The PDK used here is ASAP7 with modified .lib files: the timing, capacitance and power values were changed, while the .lef, .gds and wire RC files are unchanged. All results below are for the modified .lib, and differ from what the original PDK gives.

===== config.mk =====
export PLATFORM = asap7
export DESIGN_NAME = uw_sync_sequencer_flat
export DESIGN_NICKNAME = d
export VERILOG_FILES = /design/src/rtl/uw_sync_pkg.sv /design/src/rtl/uw_sync_sequencer_if.sv /design/src/rtl/uw_bit_buffer.sv /design/src/rtl/uw_sync_sequencer.sv /design/src/flat_wrapper.sv
export SDC_FILE = /design/constraint.sdc
export NUM_CORES = 2
export LEC_CHECK = 0
export BC_NLDM_LIB_FILES = /design/modified/asap7sc7p5t_AO_RVT_FF_nldm_211120.lib /design/modified/asap7sc7p5t_INVBUF_RVT_FF_nldm_220122.lib /design/modified/asap7sc7p5t_OA_RVT_FF_nldm_211120.lib /design/modified/asap7sc7p5t_SIMPLE_RVT_FF_nldm_211120.lib /design/modified/asap7sc7p5t_SEQ_RVT_FF_nldm_220123.lib
export BUFFER_PORTS_ARGS = -buffer_cell BUFx2_ASAP7_75t_R
export CORE_ASPECT_RATIO = 1.4
export CORE_MARGIN = 0.5
export CORE_UTILIZATION = 58
export CORNER = BC
export DETAILED_ROUTE_END_ITERATION = 10
export PLACE_DENSITY_LB_ADDON = 0.1
export SETUP_SLACK_MARGIN = 2.0
export SLEW_MARGIN = 20
export SYNTH_ARGS = -nofsm -noshare
export SYNTH_HDL_FRONTEND = slang
export SYNTH_SLANG_ARGS = --single-unit

===== constraint.sdc =====
# times in ps, capacitances in fF
create_clock -name clk -period 390 [get_ports clk]
set_clock_uncertainty 10 [all_clocks]
set_input_delay 19.5 -clock clk [delete_from_list [all_inputs] [get_ports clk]]
set_output_delay 19.5 -clock clk [all_outputs]
set_load 2 [all_outputs]

===== src/rtl/uw_sync_pkg.sv =====
// Shared types and default lock/timeout constants for the unique-word sync sequencer.
package uw_sync_pkg;

  typedef enum logic [2:0] {
    ST_FILL,
    ST_ARM,
    ST_REPLAY,
    ST_WAIT,
    ST_EVAL
  } uw_seq_state_t;

  localparam int LOCK_THRESH_DEF = 224;
  localparam int LOCK_COUNT_DEF  = 3;
  localparam int MISS_LIMIT_DEF  = 2;
  localparam int TIMEOUT_DEF     = 4096;

endpackage


===== src/rtl/uw_sync_sequencer_if.sv =====
// Upstream hard-bit stream into the sequencer: valid/ready handshake with one data bit.
interface uw_sync_sequencer_if;

  logic hard_inp;
  logic valid_in;
  logic ready_out;

  modport master (output hard_inp, output valid_in, input ready_out);
  modport slave  (input hard_inp, input valid_in, output ready_out);

endinterface


===== src/rtl/uw_bit_buffer.sv =====
// 1-bit x DEPTH simple dual-port RAM: one write port, one registered read port.
module uw_bit_buffer #(
  parameter int DEPTH = 2560,
  parameter int AW    = $clog2(DEPTH)
) (
  input  logic          clk,
  input  logic          wr_en,
  input  logic [AW-1:0] wr_addr,
  input  logic          wr_data,
  input  logic          rd_en,
  input  logic [AW-1:0] rd_addr,
  output logic          rd_data
);

  logic mem [0:DEPTH-1];

  always_ff @(posedge clk) begin
    if (wr_en) mem[wr_addr] <= wr_data;
  end

  always_ff @(posedge clk) begin
    if (rd_en) rd_data <= mem[rd_addr];
  end

endmodule


===== src/rtl/uw_sync_sequencer.sv =====
// Captures one acquisition window, replays it gap-free to the UW correlator and
// runs lock/unlock hysteresis on the returned offset/rotation.
module uw_sync_sequencer
  import uw_sync_pkg::*;
#(
  parameter int BITS_PER_FRAME = 80,
  parameter int NUM_FRAMES     = 32,
  parameter int MAX_CORR_VAL   = 257,
  parameter int LOCK_THRESH    = LOCK_THRESH_DEF,
  parameter int LOCK_COUNT     = LOCK_COUNT_DEF,
  parameter int MISS_LIMIT     = MISS_LIMIT_DEF,
  parameter int TIMEOUT        = TIMEOUT_DEF,
  parameter int OW             = $clog2(BITS_PER_FRAME),
  parameter int WW             = $clog2(MAX_CORR_VAL)
) (
  input  logic                 clk,
  input  logic                 rst_in_n,
  uw_sync_sequencer_if.slave   up,
  output logic                 corr_bit,
  output logic                 corr_valid,
  output logic                 corr_rst,
  input  logic                 corr_ready_rx,
  input  logic                 corr_valid_out,
  input  logic [OW-1:0]        corr_bit_offset,
  input  logic [WW-1:0]        corr_weight,
  input  logic [3:0]           corr_rotation,
  output logic                 result_valid,
  output logic                 locked,
  output logic [OW-1:0]        lock_offset,
  output logic [3:0]           lock_rotation,
  output logic                 timeout_err
);

  localparam int N  = BITS_PER_FRAME * NUM_FRAMES;
  localparam int AW = $clog2(N);
  localparam int TW = $clog2(TIMEOUT);
  localparam int CW = $clog2(LOCK_COUNT + 1);
  localparam int MW = $clog2(MISS_LIMIT + 1);

  localparam logic [AW-1:0] LAST_ADDR = AW'(N - 1);
  localparam logic [TW-1:0] WAIT_LAST = TW'(TIMEOUT - 1);
  localparam logic [CW-1:0] AGREE_MAX = CW'(LOCK_COUNT);
  localparam logic [MW-1:0] MISS_MAX  = MW'(MISS_LIMIT);
  localparam logic [WW-1:0] THRESH_W  = WW'(LOCK_THRESH);

  function automatic logic [CW-1:0] sat_inc_agree(input logic [CW-1:0] v);
    return (v >= AGREE_MAX) ? AGREE_MAX : v + CW'(1);
  endfunction

  function automatic logic [MW-1:0] sat_inc_miss(input logic [MW-1:0] v);
    return (v >= MISS_MAX) ? MISS_MAX : v + MW'(1);
  endfunction

  uw_seq_state_t state, state_nxt;

  logic [AW-1:0] wr_ptr, rd_ptr;
  logic [TW-1:0] wait_cnt;
  logic          ready_q, corr_rst_q, timeout_q, result_valid_q;
  logic          wr_en, rd_en, timeout_hit, latch_en;
  logic          rd_bit_p1, rd_vld_p1;

  logic [OW-1:0] lat_offset;
  logic [WW-1:0] lat_weight;
  logic [3:0]    lat_rot;

  logic [OW-1:0] cand_off, cand_off_nxt, lock_off_nxt;
  logic [3:0]    cand_rot, cand_rot_nxt, lock_rot_nxt;
  logic [CW-1:0] agree_cnt, agree_nxt;
  logic [MW-1:0] miss_cnt, miss_nxt;
  logic          locked_nxt, is_match, is_same;

  uw_bit_buffer #(.DEPTH(N), .AW(AW)) u_buf (
    .clk     (clk),
    .wr_en   (wr_en),
    .wr_addr (wr_ptr),
    .wr_data (up.hard_inp),
    .rd_en   (rd_en),
    .rd_addr (rd_ptr),
    .rd_data (rd_bit_p1)
  );

  always_comb begin
    state_nxt   = state;
    wr_en       = 1'b0;
    rd_en       = 1'b0;
    timeout_hit = 1'b0;
    latch_en    = 1'b0;
    case (state)
      ST_FILL: begin
        if (up.valid_in && ready_q) begin
          wr_en = 1'b1;
          if (wr_ptr == LAST_ADDR) state_nxt = ST_ARM;
        end
      end
      ST_ARM: begin
        if (corr_ready_rx) state_nxt = ST_REPLAY;
      end
      ST_REPLAY: begin
        rd_en = 1'b1;
        if (rd_ptr == LAST_ADDR) state_nxt = ST_WAIT;
      end
      ST_WAIT: begin
        if (corr_valid_out) begin
          latch_en  = 1'b1;
          state_nxt = ST_EVAL;
        end else if (wait_cnt == WAIT_LAST) begin
          timeout_hit = 1'b1;
          state_nxt   = ST_FILL;
        end
      end
      ST_EVAL: state_nxt = ST_FILL;
      default: state_nxt = ST_FILL;
    endcase
  end

  // Hysteresis update; only EVAL touches the lock outputs, a timeout only bumps the miss count.
  always_comb begin
    agree_nxt    = agree_cnt;
    miss_nxt     = miss_cnt;
    cand_off_nxt = cand_off;
    cand_rot_nxt = cand_rot;
    locked_nxt   = locked;
    lock_off_nxt = lock_offset;
    lock_rot_nxt = lock_rotation;
    is_match     = (lat_weight >= THRESH_W);
    is_same      = (lat_offset == cand_off) && (lat_rot == cand_rot);
    if (state == ST_EVAL) begin
      if (is_match && is_same) begin
        agree_nxt = sat_inc_agree(agree_cnt);
        miss_nxt  = '0;
      end else if (is_match) begin
        cand_off_nxt = lat_offset;
        cand_rot_nxt = lat_rot;
        agree_nxt    = CW'(1);
        if (locked) miss_nxt = sat_inc_miss(miss_cnt);
      end else begin
        miss_nxt = sat_inc_miss(miss_cnt);
      end
      if (is_match && (agree_nxt >= AGREE_MAX)) begin
        locked_nxt   = 1'b1;
        lock_off_nxt = cand_off_nxt;
        lock_rot_nxt = cand_rot_nxt;
      end
      if (locked && (miss_nxt >= MISS_MAX)) begin
        locked_nxt = 1'b0;
        agree_nxt  = '0;
        miss_nxt   = '0;
      end
    end else if (timeout_hit) begin
      miss_nxt = sat_inc_miss(miss_cnt);
    end
  end

  always_ff @(posedge clk) begin
    if (!rst_in_n) begin
      state          <= ST_FILL;
      wr_ptr         <= '0;
      rd_ptr         <= '0;
      wait_cnt       <= '0;
      ready_q        <= 1'b0;
      rd_vld_p1      <= 1'b0;
      corr_rst_q     <= 1'b1;
      timeout_q      <= 1'b0;
      result_valid_q <= 1'b0;
      agree_cnt      <= '0;
      miss_cnt       <= '0;
      cand_off       <= '0;
      cand_rot       <= '0;
      locked         <= 1'b0;
      lock_offset    <= '0;
      lock_rotation  <= '0;
    end else begin
      state          <= state_nxt;
      ready_q        <= (state_nxt == ST_FILL);
      rd_vld_p1      <= rd_en;
      corr_rst_q     <= timeout_hit;
      timeout_q      <= timeout_hit;
      result_valid_q <= (state == ST_EVAL);
      if (wr_en) wr_ptr <= (wr_ptr == LAST_ADDR) ? '0 : wr_ptr + AW'(1);
      if (rd_en) rd_ptr <= (rd_ptr == LAST_ADDR) ? '0 : rd_ptr + AW'(1);
      wait_cnt       <= ((state == ST_WAIT) && (state_nxt == ST_WAIT)) ? wait_cnt + TW'(1) : '0;
      agree_cnt      <= agree_nxt;
      miss_cnt       <= miss_nxt;
      cand_off       <= cand_off_nxt;
      cand_rot       <= cand_rot_nxt;
      locked         <= locked_nxt;
      lock_offset    <= lock_off_nxt;
      lock_rotation  <= lock_rot_nxt;
    end
  end

  always_ff @(posedge clk) begin
    if (latch_en) begin
      lat_offset <= corr_bit_offset;
      lat_weight <= corr_weight;
      lat_rot    <= corr_rotation;
    end
  end

  // p1: buffer read data and its valid leave together; data gated so idle/reset shows 0.
  assign corr_bit     = rd_bit_p1 & rd_vld_p1;
  assign corr_valid   = rd_vld_p1;
  assign corr_rst     = corr_rst_q;
  assign timeout_err  = timeout_q;
  assign result_valid = result_valid_q;
  assign up.ready_out = ready_q;

endmodule


===== src/flat_wrapper.sv =====
// flat-port wrapper written by rule: the top's interface ports become plain ports
module uw_sync_sequencer_flat import uw_sync_pkg::*;
#(
  parameter int BITS_PER_FRAME = 80,
  parameter int NUM_FRAMES     = 32,
  parameter int MAX_CORR_VAL   = 257,
  parameter int LOCK_THRESH    = LOCK_THRESH_DEF,
  parameter int LOCK_COUNT     = LOCK_COUNT_DEF,
  parameter int MISS_LIMIT     = MISS_LIMIT_DEF,
  parameter int TIMEOUT        = TIMEOUT_DEF,
  parameter int OW             = $clog2(BITS_PER_FRAME),
  parameter int WW             = $clog2(MAX_CORR_VAL)
)
  (clk, rst_in_n, corr_bit, corr_valid, corr_rst, corr_ready_rx, corr_valid_out, corr_bit_offset, corr_weight, corr_rotation, result_valid, locked, lock_offset, lock_rotation, timeout_err, up_hard_inp, up_valid_in, up_ready_out);
  uw_sync_sequencer_if up_i ();
  input  logic clk;
  input  logic rst_in_n;
  output logic corr_bit;
  output logic corr_valid;
  output logic corr_rst;
  input  logic corr_ready_rx;
  input  logic corr_valid_out;
  input  logic [OW-1:0] corr_bit_offset;
  input  logic [WW-1:0] corr_weight;
  input  logic [3:0] corr_rotation;
  output logic result_valid;
  output logic locked;
  output logic [OW-1:0] lock_offset;
  output logic [3:0] lock_rotation;
  output logic timeout_err;
  input wire logic [$bits(up_i.hard_inp)-1:0] up_hard_inp;
  input wire logic [$bits(up_i.valid_in)-1:0] up_valid_in;
  output wire logic [$bits(up_i.ready_out)-1:0] up_ready_out;
  assign up_i.hard_inp = up_hard_inp;
  assign up_i.valid_in = up_valid_in;
  assign up_ready_out = up_i.ready_out;
  uw_sync_sequencer #(.BITS_PER_FRAME(BITS_PER_FRAME), .NUM_FRAMES(NUM_FRAMES), .MAX_CORR_VAL(MAX_CORR_VAL), .LOCK_THRESH(LOCK_THRESH), .LOCK_COUNT(LOCK_COUNT), .MISS_LIMIT(MISS_LIMIT), .TIMEOUT(TIMEOUT), .OW(OW), .WW(WW)) u_core (.clk(clk), .rst_in_n(rst_in_n), .up(up_i), .corr_bit(corr_bit), .corr_valid(corr_valid), .corr_rst(corr_rst), .corr_ready_rx(corr_ready_rx), .corr_valid_out(corr_valid_out), .corr_bit_offset(corr_bit_offset), .corr_weight(corr_weight), .corr_rotation(corr_rotation), .result_valid(result_valid), .locked(locked), .lock_offset(lock_offset), .lock_rotation(lock_rotation), .timeout_err(timeout_err));
endmodule

===== asap7_excerpts/config.mk =====
# Excerpt of asap7/config.mk
# The design's config.mk overrides what is set with ?=.
export DONT_USE_CELLS          = *x1p*_ASAP7* *xp*_ASAP7*
export DONT_USE_CELLS          += SDF* ICG*
export MIN_ROUTING_LAYER       ?= M2
export MIN_CLK_ROUTING_LAYER   ?= M4
export MAX_ROUTING_LAYER       ?= M7

===== asap7_excerpts/tech.lef =====
# Excerpt of asap7/lef/asap7_tech_1x_201209.lef
LAYER M1
  TYPE ROUTING ;
  DIRECTION VERTICAL ;
  PITCH 0.036 ;
  WIDTH 0.018 ;
END M1
LAYER M2
  TYPE ROUTING ;
  DIRECTION HORIZONTAL ;
  WIDTH 0.018 ;
  PITCH 0.045 0.036 ;
END M2
LAYER M3
  TYPE ROUTING ;
  DIRECTION VERTICAL ;
  PITCH 0.036 ;
  WIDTH 0.018 ;
END M3
LAYER M4
  TYPE ROUTING ;
  DIRECTION HORIZONTAL ;
  PITCH 0.048 ;
  WIDTH 0.024 ;
END M4
LAYER M5
  TYPE ROUTING ;
  DIRECTION VERTICAL ;
  PITCH 0.048 ;
  WIDTH 0.024 ;
END M5
LAYER M6
  TYPE ROUTING ;
  DIRECTION HORIZONTAL ;
  PITCH 0.064 ;
  WIDTH 0.032 ;
END M6
LAYER M7
  TYPE ROUTING ;
  DIRECTION VERTICAL ;
  PITCH 0.064 ;
  WIDTH 0.032 ;
  TYPE ROUTING ;
  DIRECTION VERTICAL ;
END M7
# Excerpt of asap7/lef/asap7sc7p5t_28_R_1x_220121a.lef
SITE asap7sc7p5t
  CLASS CORE ;
  SIZE 0.054 BY 0.270 ;
END asap7sc7p5t

===== asap7_excerpts/setRC.tcl =====
# Excerpt of asap7/setRC.tcl
# Resistance in kohm and capacitance in fF, per um of wire. Final timing uses extracted values instead.
set_layer_rc -layer M2 -resistance 4.62311E-02 -capacitance 1.84542E-01
set_layer_rc -layer M3 -resistance 3.63251E-02 -capacitance 1.53955E-01
set_layer_rc -layer M4 -resistance 2.03083E-02 -capacitance 1.89434E-01
set_layer_rc -layer M5 -resistance 1.93005E-02 -capacitance 1.71593E-01
set_layer_rc -layer M6 -resistance 1.18619E-02 -capacitance 1.76146E-01
set_layer_rc -layer M7 -resistance 1.25311E-02 -capacitance 1.47030E-01
set_wire_rc -signal -resistance 3.23151E-02 -capacitance 1.73323E-01
set_wire_rc -clock -resistance 5.13971E-02 -capacitance 1.44549E-01

===== asap7_excerpts/modified/cells.lib =====
/* modified .lib (not the original values) */
/* An excerpt, not the whole library; the values are the modified ones that the flow read. Cells:
   for some kinds of gate, the type with the most total area after synthesis. Some cells of the
   worst setup path after synthesis are included. Some of that path's arcs have their delay table,
   with only the index points near the path's slews and loads. Where several tables fit an arc's
   edges, the slowest sets its delay; tables that set no delay on this path are left out. Further
   tables are examples, with their first few index points only. Units and nominal conditions, the
   same in each file, are given once. Everything else is left out. */
/* /design/modified/asap7sc7p5t_AO_RVT_FF_nldm_211120.lib (modified) */
library (asap7sc7p5t_AO_RVT_FF_nldm_211120) {
  delay_model : table_lookup;
  capacitive_load_unit (1,ff);
  leakage_power_unit : "1pW";
  time_unit : "1ps";
  voltage_unit : "1V";
  input_threshold_pct_fall : 50;
  input_threshold_pct_rise : 50;
  nom_voltage : 0.77;
  output_threshold_pct_fall : 50;
  output_threshold_pct_rise : 50;
  slew_lower_threshold_pct_fall : 10;
  slew_lower_threshold_pct_rise : 10;
  slew_upper_threshold_pct_fall : 90;
  slew_upper_threshold_pct_rise : 90;
  lu_table_template (delay_template_7x7_x1) {
    variable_1 : input_net_transition;
    variable_2 : total_output_net_capacitance;
  }
  power_lut_template (power_template_7x7_x1) {
    variable_1 : input_transition_time;
    variable_2 : total_output_net_capacitance;
  }
  cell (AO32x1_ASAP7_75t_R) {
    area : 0.11664;
    pin (Y) {
      direction : output;
      function : "(A1 * A2 * A3) + (B1 * B2)";
      timing () {
        related_pin : "A3";
        timing_sense : positive_unate;
        timing_type : combinational;
        when : "(A1 * A2 * B1 * !B2)";
        cell_fall (delay_template_7x7_x1) {
          index_1 ("10, 20, 40");
          index_2 ("0.72, 1.44");
          values ( \
            "23.9052, 26.4801", \
            "26.4112, 28.9868", \
            "30.7561, 33.3458" \
          );
        }
      }
    }
    pin (A1) {
      direction : input;
      capacitance : 0.605967;
    }
    pin (A2) {
      direction : input;
      capacitance : 0.512013;
    }
    pin (A3) {
      direction : input;
      capacitance : 0.564018;
    }
    pin (B1) {
      direction : input;
      capacitance : 0.529641;
    }
    pin (B2) {
      direction : input;
      capacitance : 0.482967;
    }
  }
  cell (AOI21x1_ASAP7_75t_R) {
    area : 0.11664;
    leakage_power () {
      value : 188.247;
    }
    pin (Y) {
      direction : output;
      function : "(!A1 * !B) + (!A2 * !B)";
      internal_power () {
        related_pin : "B";
        when : "(!A1 * !A2)";
        rise_power (power_template_7x7_x1) {
          index_1 ("5, 10");
          index_2 ("0.36, 0.72");
          values ( \
            "0.233856, 0.237299", \
            "0.22992, 0.231831" \
          );
        }
      }
    }
    pin (A1) {
      direction : input;
      capacitance : 1.35137;
    }
    pin (A2) {
      direction : input;
      capacitance : 1.18785;
    }
    pin (B) {
      direction : input;
      capacitance : 1.35337;
    }
  }
}
/* /design/modified/asap7sc7p5t_INVBUF_RVT_FF_nldm_220122.lib (modified) */
library (asap7sc7p5t_INVBUF_RVT_FF_nldm_211120) {
  lu_table_template (delay_template_7x7_x1) {
    variable_1 : input_net_transition;
    variable_2 : total_output_net_capacitance;
  }
  cell (BUFx2_ASAP7_75t_R) {
    area : 0.0729;
    leakage_power () {
      value : 127.859;
    }
    pin (Y) {
      direction : output;
      function : "A";
    }
    pin (A) {
      direction : input;
      capacitance : 0.703991;
    }
  }
  cell (BUFx3_ASAP7_75t_R) {
    area : 0.08748;
    pin (Y) {
      direction : output;
      function : "A";
      timing () {
        related_pin : "A";
        timing_sense : positive_unate;
        timing_type : combinational;
        cell_fall (delay_template_7x7_x1) {
          index_1 ("10, 20");
          index_2 ("2.88, 5.76, 11.52, 23.04");
          values ( \
            "18.0189, 21.1892, 26.8047, 37.4399", \
            "21.6231, 24.7993, 30.4298, 41.0565" \
          );
        }
      }
    }
    pin (A) {
      direction : input;
      capacitance : 0.846086;
    }
  }
  cell (INVx1_ASAP7_75t_R) {
    area : 0.04374;
    leakage_power () {
      value : 57.4045;
    }
    pin (Y) {
      direction : output;
      function : "!A";
    }
    pin (A) {
      direction : input;
      capacitance : 0.875156;
    }
  }
  cell (INVx3_ASAP7_75t_R) {
    area : 0.0729;
    pin (Y) {
      direction : output;
      function : "!A";
      timing () {
        related_pin : "A";
        timing_sense : negative_unate;
        timing_type : combinational;
        cell_fall (delay_template_7x7_x1) {
          index_1 ("20, 40, 80");
          index_2 ("2.88, 5.76, 11.52");
          values ( \
            "10.0492, 14.1147, 20.3889", \
            "12.6595, 18.1326, 26.4934", \
            "15.8308, 23.1595, 34.3397" \
          );
        }
      }
    }
    pin (A) {
      direction : input;
      capacitance : 2.5081;
    }
  }
}
/* /design/modified/asap7sc7p5t_OA_RVT_FF_nldm_211120.lib (modified) */
library (asap7sc7p5t_OA_RVT_FF_nldm_211120) {
  lu_table_template (delay_template_7x7_x1) {
    variable_1 : input_net_transition;
    variable_2 : total_output_net_capacitance;
  }
  cell (OA211x2_ASAP7_75t_R) {
    area : 0.11664;
    leakage_power () {
      value : 234.023;
    }
    pin (Y) {
      direction : output;
      function : "(A1 * B * C) + (A2 * B * C)";
    }
    pin (A1) {
      direction : input;
      capacitance : 0.470814;
    }
    pin (A2) {
      direction : input;
      capacitance : 0.496265;
    }
    pin (B) {
      direction : input;
      capacitance : 0.380205;
    }
    pin (C) {
      direction : input;
      capacitance : 0.389117;
    }
  }
  cell (OA31x2_ASAP7_75t_R) {
    area : 0.2187;
    pin (Y) {
      direction : output;
      function : "(A1 * B1) + (A2 * B1) + (A3 * B1)";
      timing () {
        related_pin : "A2";
        timing_sense : positive_unate;
        timing_type : combinational;
        cell_fall (delay_template_7x7_x1) {
          index_1 ("10, 20");
          index_2 ("1.44, 2.88, 5.76");
          values ( \
            "23.631, 26.9344, 32.4137", \
            "26.4214, 29.7403, 35.2069" \
          );
        }
      }
    }
    pin (A1) {
      direction : input;
      capacitance : 0.849867;
    }
    pin (A2) {
      direction : input;
      capacitance : 0.853614;
    }
    pin (A3) {
      direction : input;
      capacitance : 1.00806;
    }
    pin (B1) {
      direction : input;
      capacitance : 0.483863;
    }
  }
}
/* /design/modified/asap7sc7p5t_SIMPLE_RVT_FF_nldm_211120.lib (modified) */
library (asap7sc7p5t_SIMPLE_RVT_FF_nldm_250407) {
  lu_table_template (delay_template_7x7) {
    variable_1 : input_net_transition;
    variable_2 : total_output_net_capacitance;
  }
  power_lut_template (power_template_7x7) {
    variable_1 : input_transition_time;
    variable_2 : total_output_net_capacitance;
  }
  cell (AND2x2_ASAP7_75t_R) {
    area : 0.08748;
    pin (Y) {
      direction : output;
      function : "(A * B)";
      timing () {
        related_pin : "A";
        timing_sense : positive_unate;
        timing_type : combinational;
        cell_fall (delay_template_7x7) {
          index_1 ("10, 20, 40");
          index_2 ("1.44, 2.88, 5.76");
          values ( \
            "23.5804, 26.8069, 32.2978", \
            "28.3365, 31.5645, 37.0613", \
            "35.8667, 39.2372, 44.8537" \
          );
        }
      }
    }
    pin (A) {
      direction : input;
      capacitance : 0.661667;
    }
    pin (B) {
      direction : input;
      capacitance : 0.675103;
    }
  }
  cell (AND3x1_ASAP7_75t_R) {
    area : 0.08748;
    cell_leakage_power : 129.609;
    leakage_power () {
      value : 129.609;
    }
    pin (Y) {
      direction : output;
      function : "(A * B * C)";
      internal_power () {
        related_pin : "C";
        rise_power (power_template_7x7) {
          index_1 ("5, 10");
          index_2 ("0.72, 1.44, 2.88");
          values ( \
            "0.383852, 0.394277, 0.406856", \
            "0.372534, 0.382846, 0.395464" \
          );
        }
      }
    }
    pin (A) {
      direction : input;
      capacitance : 0.764387;
    }
    pin (B) {
      direction : input;
      capacitance : 0.716563;
    }
    pin (C) {
      direction : input;
      capacitance : 0.755138;
    }
  }
  cell (NAND2x1_ASAP7_75t_R) {
    area : 0.08748;
    cell_leakage_power : 189.129;
    leakage_power () {
      value : 189.129;
    }
    pin (Y) {
      direction : output;
      function : "(!A) + (!B)";
      timing () {
        related_pin : "A";
        timing_sense : negative_unate;
        timing_type : combinational;
        cell_rise (delay_template_7x7) {
          index_1 ("5, 10, 20");
          index_2 ("0.72, 1.44, 2.88");
          values ( \
            "5.89375, 7.41547, 10.3735", \
            "7.13942, 8.67023, 11.6484", \
            "9.34367, 11.1651, 14.2606" \
          );
        }
      }
    }
    pin (A) {
      direction : input;
      capacitance : 1.29478;
    }
    pin (B) {
      direction : input;
      capacitance : 1.29666;
    }
  }
  cell (NOR2x1_ASAP7_75t_R) {
    area : 0.08748;
    cell_leakage_power : 96.3331;
    leakage_power () {
      value : 96.3331;
    }
    pin (Y) {
      direction : output;
      function : "(!A * !B)";
      timing () {
        related_pin : "A";
        timing_sense : negative_unate;
        timing_type : combinational;
        cell_rise (delay_template_7x7) {
          index_1 ("5, 10");
          index_2 ("0.72, 1.44");
          values ( \
            "6.93307, 8.86336", \
            "8.1784, 10.1703" \
          );
        }
      }
    }
    pin (A) {
      direction : input;
      capacitance : 1.06765;
    }
    pin (B) {
      direction : input;
      capacitance : 1.08211;
    }
  }
  cell (OR2x2_ASAP7_75t_R) {
    area : 0.08748;
    cell_leakage_power : 217.87;
    leakage_power () {
      value : 217.87;
    }
    pin (Y) {
      direction : output;
      function : "(A) + (B)";
    }
    pin (A) {
      direction : input;
      capacitance : 0.533931;
    }
    pin (B) {
      direction : input;
      capacitance : 0.531999;
    }
  }
  cell (OR4x1_ASAP7_75t_R) {
    area : 0.10206;
    pin (Y) {
      direction : output;
      function : "(A) + (B) + (C) + (D)";
      timing () {
        related_pin : "D";
        timing_sense : positive_unate;
        timing_type : combinational;
        cell_fall (delay_template_7x7) {
          index_1 ("5, 10, 20");
          index_2 ("0.72, 1.44");
          values ( \
            "31.3372, 34.8768", \
            "32.3151, 35.852", \
            "34.1677, 37.7144" \
          );
        }
      }
    }
    pin (A) {
      direction : input;
      capacitance : 0.610945;
    }
    pin (B) {
      direction : input;
      capacitance : 0.57069;
    }
    pin (C) {
      direction : input;
      capacitance : 0.569471;
    }
    pin (D) {
      direction : input;
      capacitance : 0.586312;
    }
  }
  cell (XNOR2x2_ASAP7_75t_R) {
    area : 0.16038;
    cell_leakage_power : 409.067;
    leakage_power () {
      value : 409.067;
    }
    pin (Y) {
      direction : output;
      function : "(A * B) + (!A * !B)";
      timing () {
        related_pin : "A";
        timing_sense : non_unate;
        timing_type : combinational;
        cell_rise (delay_template_7x7) {
          index_1 ("5, 10");
          index_2 ("1.44, 2.88");
          values ( \
            "18.8691, 20.9325", \
            "19.9205, 21.9888" \
          );
        }
      }
    }
    pin (A) {
      direction : input;
      capacitance : 1.21211;
    }
    pin (B) {
      direction : input;
      capacitance : 1.13606;
    }
  }
}
/* /design/modified/asap7sc7p5t_SEQ_RVT_FF_nldm_220123.lib (modified) */
library (asap7sc7p5t_SEQ_RVT_FF_nldm_220123) {
  lu_table_template (delay_template_7x7) {
    variable_1 : input_net_transition;
    variable_2 : total_output_net_capacitance;
  }
  power_lut_template (passive_power_template_7x1) {
    variable_1 : input_transition_time;
  }
  cell (DFFHQNx1_ASAP7_75t_R) {
    area : 0.2916;
    leakage_power () {
      value : 250.159;
    }
    pin (QN) {
      direction : output;
      function : "IQN";
      timing () {
        related_pin : "CLK";
        timing_sense : non_unate;
        timing_type : rising_edge;
        cell_rise (delay_template_7x7) {
          index_1 ("5, 10");
          index_2 ("2.88, 5.76, 11.52");
          values ( \
            "40.8316, 49.5835, 64.9035", \
            "42.3093, 51.0809, 66.4135" \
          );
        }
      }
    }
    pin (CLK) {
      direction : input;
      capacitance : 0.480249;
      internal_power () {
        when : "(!D * !QN)";
        fall_power (passive_power_template_7x1) {
          index_1 ("5, 10, 20");
          values ( \
            "0.664244, 0.658882, 0.65411" \
          );
        }
      }
    }
    pin (D) {
      direction : input;
      capacitance : 0.571642;
    }
    ff (IQN,IQNN) {
      clocked_on : "CLK";
      next_state : "!D";
    }
  }
}

Results with the modified .lib:
=== Word level (Yosys, flattened, before mapping) ===
Memories as Yosys holds them, arrays and structs flattened. A register that Yosys moved wholly into a read port is not among the register bits.
Index checks and enable logic that the tools add are counted.

* Add/subtract/negate cells: 5
* $lt $le $gt $ge: 5
* Eq/ne operators: 10
* Mux-type cells: 38
* Bitwise logic cells: 1
* Reduce and logical (&&, ||, !) cells: 13

{| class="wikitable"
|+ Operator list
! kind !! count
|-
| $add 12x1->12 const B || 3
|-
| $eq 12x12->1 const B || 3
|-
| $mux 2 || 13
|-
| $mux 12 || 2
|-
| $mux 3 || 6
|-
| $mux 7 || 2
|-
| $mux 1 || 12
|-
| $pmux 3 s4 || 1
|-
| $eq 3x2->1 const B || 3
|-
| $ge 9x8->1 const B || 1
|-
| $ge 2x2->1 const B || 4
|-
| $mux 4 || 2
|-
| $eq 7x7->1 || 1
|-
| $logic_and 1x1->1 || 6
|-
| $logic_not 3->1 || 2
|-
| $reduce_and 2->1 || 3
|-
| $add 2x1->2 const B || 2
|-
| $eq 4x4->1 || 1
|-
| $reduce_bool 2->1 || 2
|-
| $eq 3x1->1 const B || 1
|-
| $eq 3x3->1 const B || 1
|-
| $and 1x1->1 || 1
|}

* Register bits: 91
* Memory bits (writable): 2,560
* Bits of input ports: 26
* Output and inout bits: 18
* Logic and storage cells: 92
* Memories: 1

{| class="wikitable"
|+ Memories
! memory !! depth !! width !! rd ports !! clocked after Yosys merged registers in !! wr ports !! line !! source
|-
| u_core.u_buf.mem || 2,560 || 1 || 1 || 1 || 1 || uw_bit_buffer.sv:15 || <nowiki>logic mem [0:DEPTH-1];</nowiki>
|}

=== Depth between registers and ports, before layout ===
* Depth after elaboration: 10
* Depth in mapped cells: 16

=== Modules after synthesis ===
From an unflattened synthesis, not the netlist that was laid out.

* Cells, all modules: 16,842
* Area total of the unflattened synthesis: 2,101.153 um^2

{| class="wikitable"
|+ By module, submodules not included
! module !! instances !! cells each !! area an instance (um^2)
|-
| uw_bit_buffer || 1 || 16,367 || 2,040.034
|-
| uw_sync_sequencer || 1 || 475 || 61.119
|}

=== Worst setup path after synthesis ===
OpenSTA, ideal clock, no wires.

* Path kind: register to register
* From: reg u_core.rd_ptr[1]
* To: reg u_core.u_buf.rd_data, read port of u_core.u_buf.mem
* Library setup time: 10.2 ps
* Data arrival time: 394.1 ps
* Data required time: 369.8 ps
* Slack: -24.3 ps
* Stages on the path, launching flop included: 14
* Buffers on the path: 2
* Cell sequence: DFFHQNx1 -> INVx3 -> AND2x2 -> BUFx3 -> BUFx3 -> OA211x2 -> OR4x1 -> AO32x1 -> OA211x2 -> OR4x1 -> AND3x1 -> AO221x1 -> OA211x2 -> OA31x2

{| class="wikitable"
|+ RTL lines
! item !! line !! source
|-
| start: declaration || uw_sync_sequencer.sv:56 || <nowiki>logic [AW-1:0] wr_ptr, rd_ptr;</nowiki>
|-
| start signal: assignment || uw_sync_sequencer.sv:180 || <nowiki>if (rd_en) rd_ptr <= (rd_ptr == LAST_ADDR) ? '0 : rd_ptr + AW'(1);</nowiki>
|-
| end: declaration || uw_bit_buffer.sv:12 || <nowiki>output logic rd_data</nowiki>
|}

=== The excerpt's cells in the synthesized netlist ===
{| class="wikitable"
|+ Instances and area
! library cell !! count !! total area (um^2)
|-
| DFFHQNx1 || 2,647 || 771.865
|-
| AOI21x1 || 2,118 || 247.044
|-
| AND3x1 || 2,640 || 230.947
|-
| OR2x2 || 2,469 || 215.988
|-
| BUFx2 || 1,901 || 138.583
|-
| NAND2x1 || 1,108 || 96.928
|-
| OA211x2 || 693 || 80.832
|-
| AND2x2 || 489 || 42.778
|-
| INVx1 || 485 || 21.214
|-
| OR4x1 || 106 || 10.818
|-
| NOR2x1 || 95 || 8.311
|-
| BUFx3 || 56 || 4.899
|-
| AO32x1 || 30 || 3.499
|-
| XNOR2x2 || 20 || 3.208
|-
| OA31x2 || 1 || 0.219
|-
| INVx3 || 1 || 0.073
|-
| other types (24) || 1,951 || 212.824
|-
| total || 16,810 || 2,090.028
|}

=== Slew, load and delay along the worst setup path after synthesis ===
OpenSTA, ideal clock, no wires.

* Path kind: register to register
* Launch clock arrival: 0.0 ps

{| class="wikitable"
|+ Arc by arc
! library cell !! pins !! edges !! input slew (ps) !! fanout !! output load (fF) !! cell delay (ps) !! output arrival (ps)
|-
| DFFHQNx1 || CLK -> QN || rise -> rise || 0.0 || 6 || 7.01 || 51.4 || 51.4
|-
| INVx3 || A -> Y || rise -> fall || 47.0 || 9 || 6.28 || 19.8 || 71.2
|-
| AND2x2 || A -> Y || fall -> fall || 24.9 || 2 || 1.55 || 30.4 || 101.7
|-
| BUFx3 || A -> Y || fall -> fall || 11.4 || 10 || 6.41 || 22.3 || 124.0
|-
| BUFx3 || A -> Y || fall -> fall || 16.2 || 10 || 4.28 || 21.8 || 145.8
|-
| OA211x2 || B -> Y || fall -> fall || 12.4 || 1 || 0.59 || 34.3 || 180.1
|-
| OR4x1 || D -> Y || fall -> fall || 11.9 || 1 || 0.56 || 31.9 || 212.0
|-
| AO32x1 || A3 -> Y || fall -> fall || 11.2 || 1 || 0.37 || 23.0 || 234.9
|-
| OA211x2 || B -> Y || fall -> fall || 7.4 || 1 || 0.59 || 32.3 || 267.2
|-
| OR4x1 || D -> Y || fall -> fall || 11.9 || 1 || 0.70 || 32.6 || 299.8
|-
| AND3x1 || B -> Y || fall -> fall || 12.4 || 1 || 0.57 || 18.2 || 318.0
|-
| AO221x1 || A1 -> Y || fall -> fall || 7.9 || 1 || 0.37 || 20.6 || 338.6
|-
| OA211x2 || B -> Y || fall -> fall || 7.6 || 1 || 0.85 || 33.1 || 371.7
|-
| OA31x2 || A2 -> Y || fall -> fall || 12.8 || 1 || 0.57 || 22.4 || 394.1
|}

* Data arrival time: 394.1 ps
* Data required time: 369.8 ps
* Slack: -24.3 ps

Results with the modified .lib:
==> impl_metrics.yaml <==
synth:
  synth_comb_area_leader: "simple AND/OR/NAND/NOR gates"
  yosysSeqAreaShare_pct: 36.9
  yosysUniqueCellTypes: 40
  synth-main-ff-cell: "DFFHQNx1"
  netlist_area_um2: 2090
  syn_area_per_cell_um2: 0.124
  synth_adder_area_share_pct: 0
  ys.warnings.count: 1
  synth_top_cell_area_share_pct: 36.9
  synth_common_cells: "DFFHQNx1, AND3x1, OR2x2"
  yosysTopAreaCell: "DFFHQNx1"
  synthSimpleGateAreaFrac_pct: 29.8
  ys_ff_latch: 2647
  async_flop_share_pct: 0
  synthTopCellsByArea: "DFFHQNx1, AOI21x1, AND3x1, OR2x2, BUFx2"
  synthCells: 16800
  synth_xor_area_share_pct: 0.169
  yosysMostFrequentCell: "DFFHQNx1"
  syn_nets: 16800
  synth-compound-area-share_pct: 25.2
status:
  outcome: "complete, but fails checks"
  violations: "setup timing"
clocking:
  clock_latency_ps: 120
  cts_tree: "done"
  clock-sinks: 2647
  cts_buffers: 108
  cts_root_buf: "BUFx16f"
  cts_buffer_depth: 3
  clk_pin_slew_worst_paths_ps: 20
  h-tree-depth: 3
route:
  drtAntennaViolNets: 0
  drt_iter0_drc: 4208
  via_per_inst: 8.95
  dr.pass1.iters: 6
  drc_errors: 0
  vias: 157000
  wl_per_cell_um: 3.38
  wl_um: 59300
cells_and_area:
  area_growth_pct: 6.65
  diodes: 0
  drive_above_1_share_pct: 35.2
  final_cell_area_um2: 2230
  fin_cells: 17500
  fin_nets: 16700
sta:
  hold_viol: 0
  setup_ws_ps: -118
  hold_ws_ps: 27.9
  finalSetupViolations: 9
  max_freq_mhz: 1970
  relSlewSlack_pct: 27.1
  worstMarginPinSlew_ps: 233
  grt_setup_unrepaired: "yes"
  period_share_pct: 130
  finalCriticalPeriod_ps: 508
  finalMaxSlewViolations: 0
die:
  core_area_um2: 3580
  rows: 262
  start_util_pct: 58.3
  io_pins: 44
  die_h_um: 72.0
  die_w_um: 51.7
  die_area_um2: 3730
global_route:
  grt_pass1_wl_um: 84400
  grt-busiest-layer: "M2"
  grt_pass1_vias: 136000
  grt_overflow: 0
  grt_use_m4_pct: 4.02
  m3_usage_pct: 40.1
  grt_max_degree: 111
  grtUsagem2_pct: 40.7
  grtUsageTotal_pct: 18.4
setup_path:
  crit_arrival_ps: 601
  crit_required_ps: 483
  reg2reg_depth: 16
  reg2reg_to: "u_core.u_buf.rd_data$_DFFE_PP_"
  cp-end-kind: "register"
  cp-start-kind: "register"
  worstSetupPathType: "reg2reg"
  worstReg2RegStart: "u_core.rd_ptr[0]$_SDFFE_PN0P_"
  reg2reg_slack_ps: -118
  critPathMaxFanout: 16
power_and_ir_drop:
  p_per_area_nw_per_um2: 7720
  power_mw: 17.2
  leakage_nw: 3520
  peakVddDrop_mv: 7.34
hold_path:
  hp-start: "u_core.wait_cnt[11]$_SDFF_PN0_"
  hold_class: "reg2reg"
  holdPathEnd: "u_core.wait_cnt[11]$_SDFF_PN0_"
  hold_depth: 1
placement:
  dp_cells: 17100
  routabilityCongestion: 0.609
  place_worst_setup_slack_ps: -113
  port_buffers: 38
  placed_area_um2: 2140
  dp_hpwl_um: 41000
flow_run:
  cap_violations: 0
[final cells by class]
class | count | area, um^2
Clock buffer | 152 | 55.7
Clock inverter | 50 | 5.10
Fill cell | 18000 | 1350
Inverter | 488 | 22.0
Multi-Input combinational cell | 11700 | 1160
Sequential cell | 2647 | 772
Tap cell | 788 | 23.0
Timing Repair Buffer | 1697 | 189
Timing Repair inverter | 1 | 0.117
[per-layer routing]
layer,wire length (um),vias to the layer above
M1,-,57000
M2,19100,87900
M3,30700,11100
M4,7360,878
M5,1970,18
M6,14,8
M7,35,-
[power by group]
part	internal [mW]	switching [mW]
registers	9.23	0.00984
logic	0.0864	0.282
clock network	3.92	3.69
total	13.2	3.98
[kinds of logic after synthesis]
group                     after synthesis
and+or+nand+nor                      7086
AOI/OAI and AO/OA                    4604
xor gates and xnor gates               22
buffers and inverters                2451
DFF                                  2647
[through the flow]
| step | setup TNS [ps] | util (%) |
|---|---|---|
| 2_1_floorplan | -8.76 | - |
| 3_3_place_gp | -350 | 59.7 |
| 3_5_place_dp | -382 | 59.7 |
| 4_1_cts | -392 | 62.1 |
| 5_1_grt | -448 | 62.2 |
| 6_report | -397 | 62.2 |
[how the worst max path moves through the flow]
stage | from | end | slack, ps | depth (start not counted)
2_1_floorplan | u_core.rd_ptr[0]$_SDFFE_PN0P_ | u_core.u_buf.rd_data$_DFFE_PP_ | -9 | 14
3_3_place_gp | u_core.rd_ptr[0]$_SDFFE_PN0P_ | u_core.u_buf.rd_data$_DFFE_PP_ | -115 | 16
3_5_place_dp | u_core.rd_ptr[0]$_SDFFE_PN0P_ | u_core.u_buf.rd_data$_DFFE_PP_ | -113 | 16
4_1_cts | u_core.rd_ptr[0]$_SDFFE_PN0P_ | u_core.u_buf.rd_data$_DFFE_PP_ | -108 | 15
5_1_grt | u_core.rd_ptr[0]$_SDFFE_PN0P_ | u_core.u_buf.rd_data$_DFFE_PP_ | -122 | 16
6_report | u_core.rd_ptr[0]$_SDFFE_PN0P_ | u_core.u_buf.rd_data$_DFFE_PP_ | -118 | 16
[flip-flops by register name (all words and copies together) (netlist names), 2 cells and up]
| signal | flops |
|---|---|
| u_core.wr_ptr | 12 |
| u_core.lat_rot | 4 |
| u_core.agree_cnt | 2 |
| u_core.rd_ptr | 12 |
| u_core.cand_rot | 4 |
| u_core.state | 3 |
| u_core.lat_weight | 4 |
| u_core.miss_cnt | 2 |
| u_core.cand_off | 7 |
| u_core.u_buf.mem | 2560 |
| u_core.lat_offset | 7 |
| u_core.lock_offset | 7 |
| u_core.wait_cnt | 12 |
| u_core.lock_rotation | 4 |
[critical path: stages, from the launching register on]
cell,delay [ps]
DFFHQNx3,64
BUFx12f,26
BUFx12f,29
BUFx12f,25
BUFx12f,20
BUFx6f,24
AND2x2,21
AO21x1,16
AO21x1,15
AO21x1,18
OAI21x1,10
OA211x2,28
OR3x1,17
AND3x2,35
OR3x1,23
AND4x1,35
OA31x2,28
[placed cells by master (no fill, tap or decap), types with 142 or more instances in the layout]
master    instances
OAI21x1         184
AND3x1         2594
NAND2x1        1108
OR2x2          2469
BUFx2           208
BUFx3           864
OR3x1           142
INVx1           490
AOI211x1        202
AND2x2          444
BUFx6f          535
AO21x1         1055
OA211x2         693
DFFHQNx1       2642
AOI21x1        2118
[repair_timing]
| action | 4_1_cts | 5_1_grt |
|---|---|---|
| gates resized for setup | 120 | 32 |
| pin swaps | 37 | 23 |
| endpoints found under the setup margin | 16 | 81 |
| hold buffers | 160 | 0 |
| hold endpoints to repair | 454 | 0 |
| setup buffers | 37 | 25 |
| gates cloned | 14 | 5 |
No activity file was read; power rests on OpenSTA's default activity.
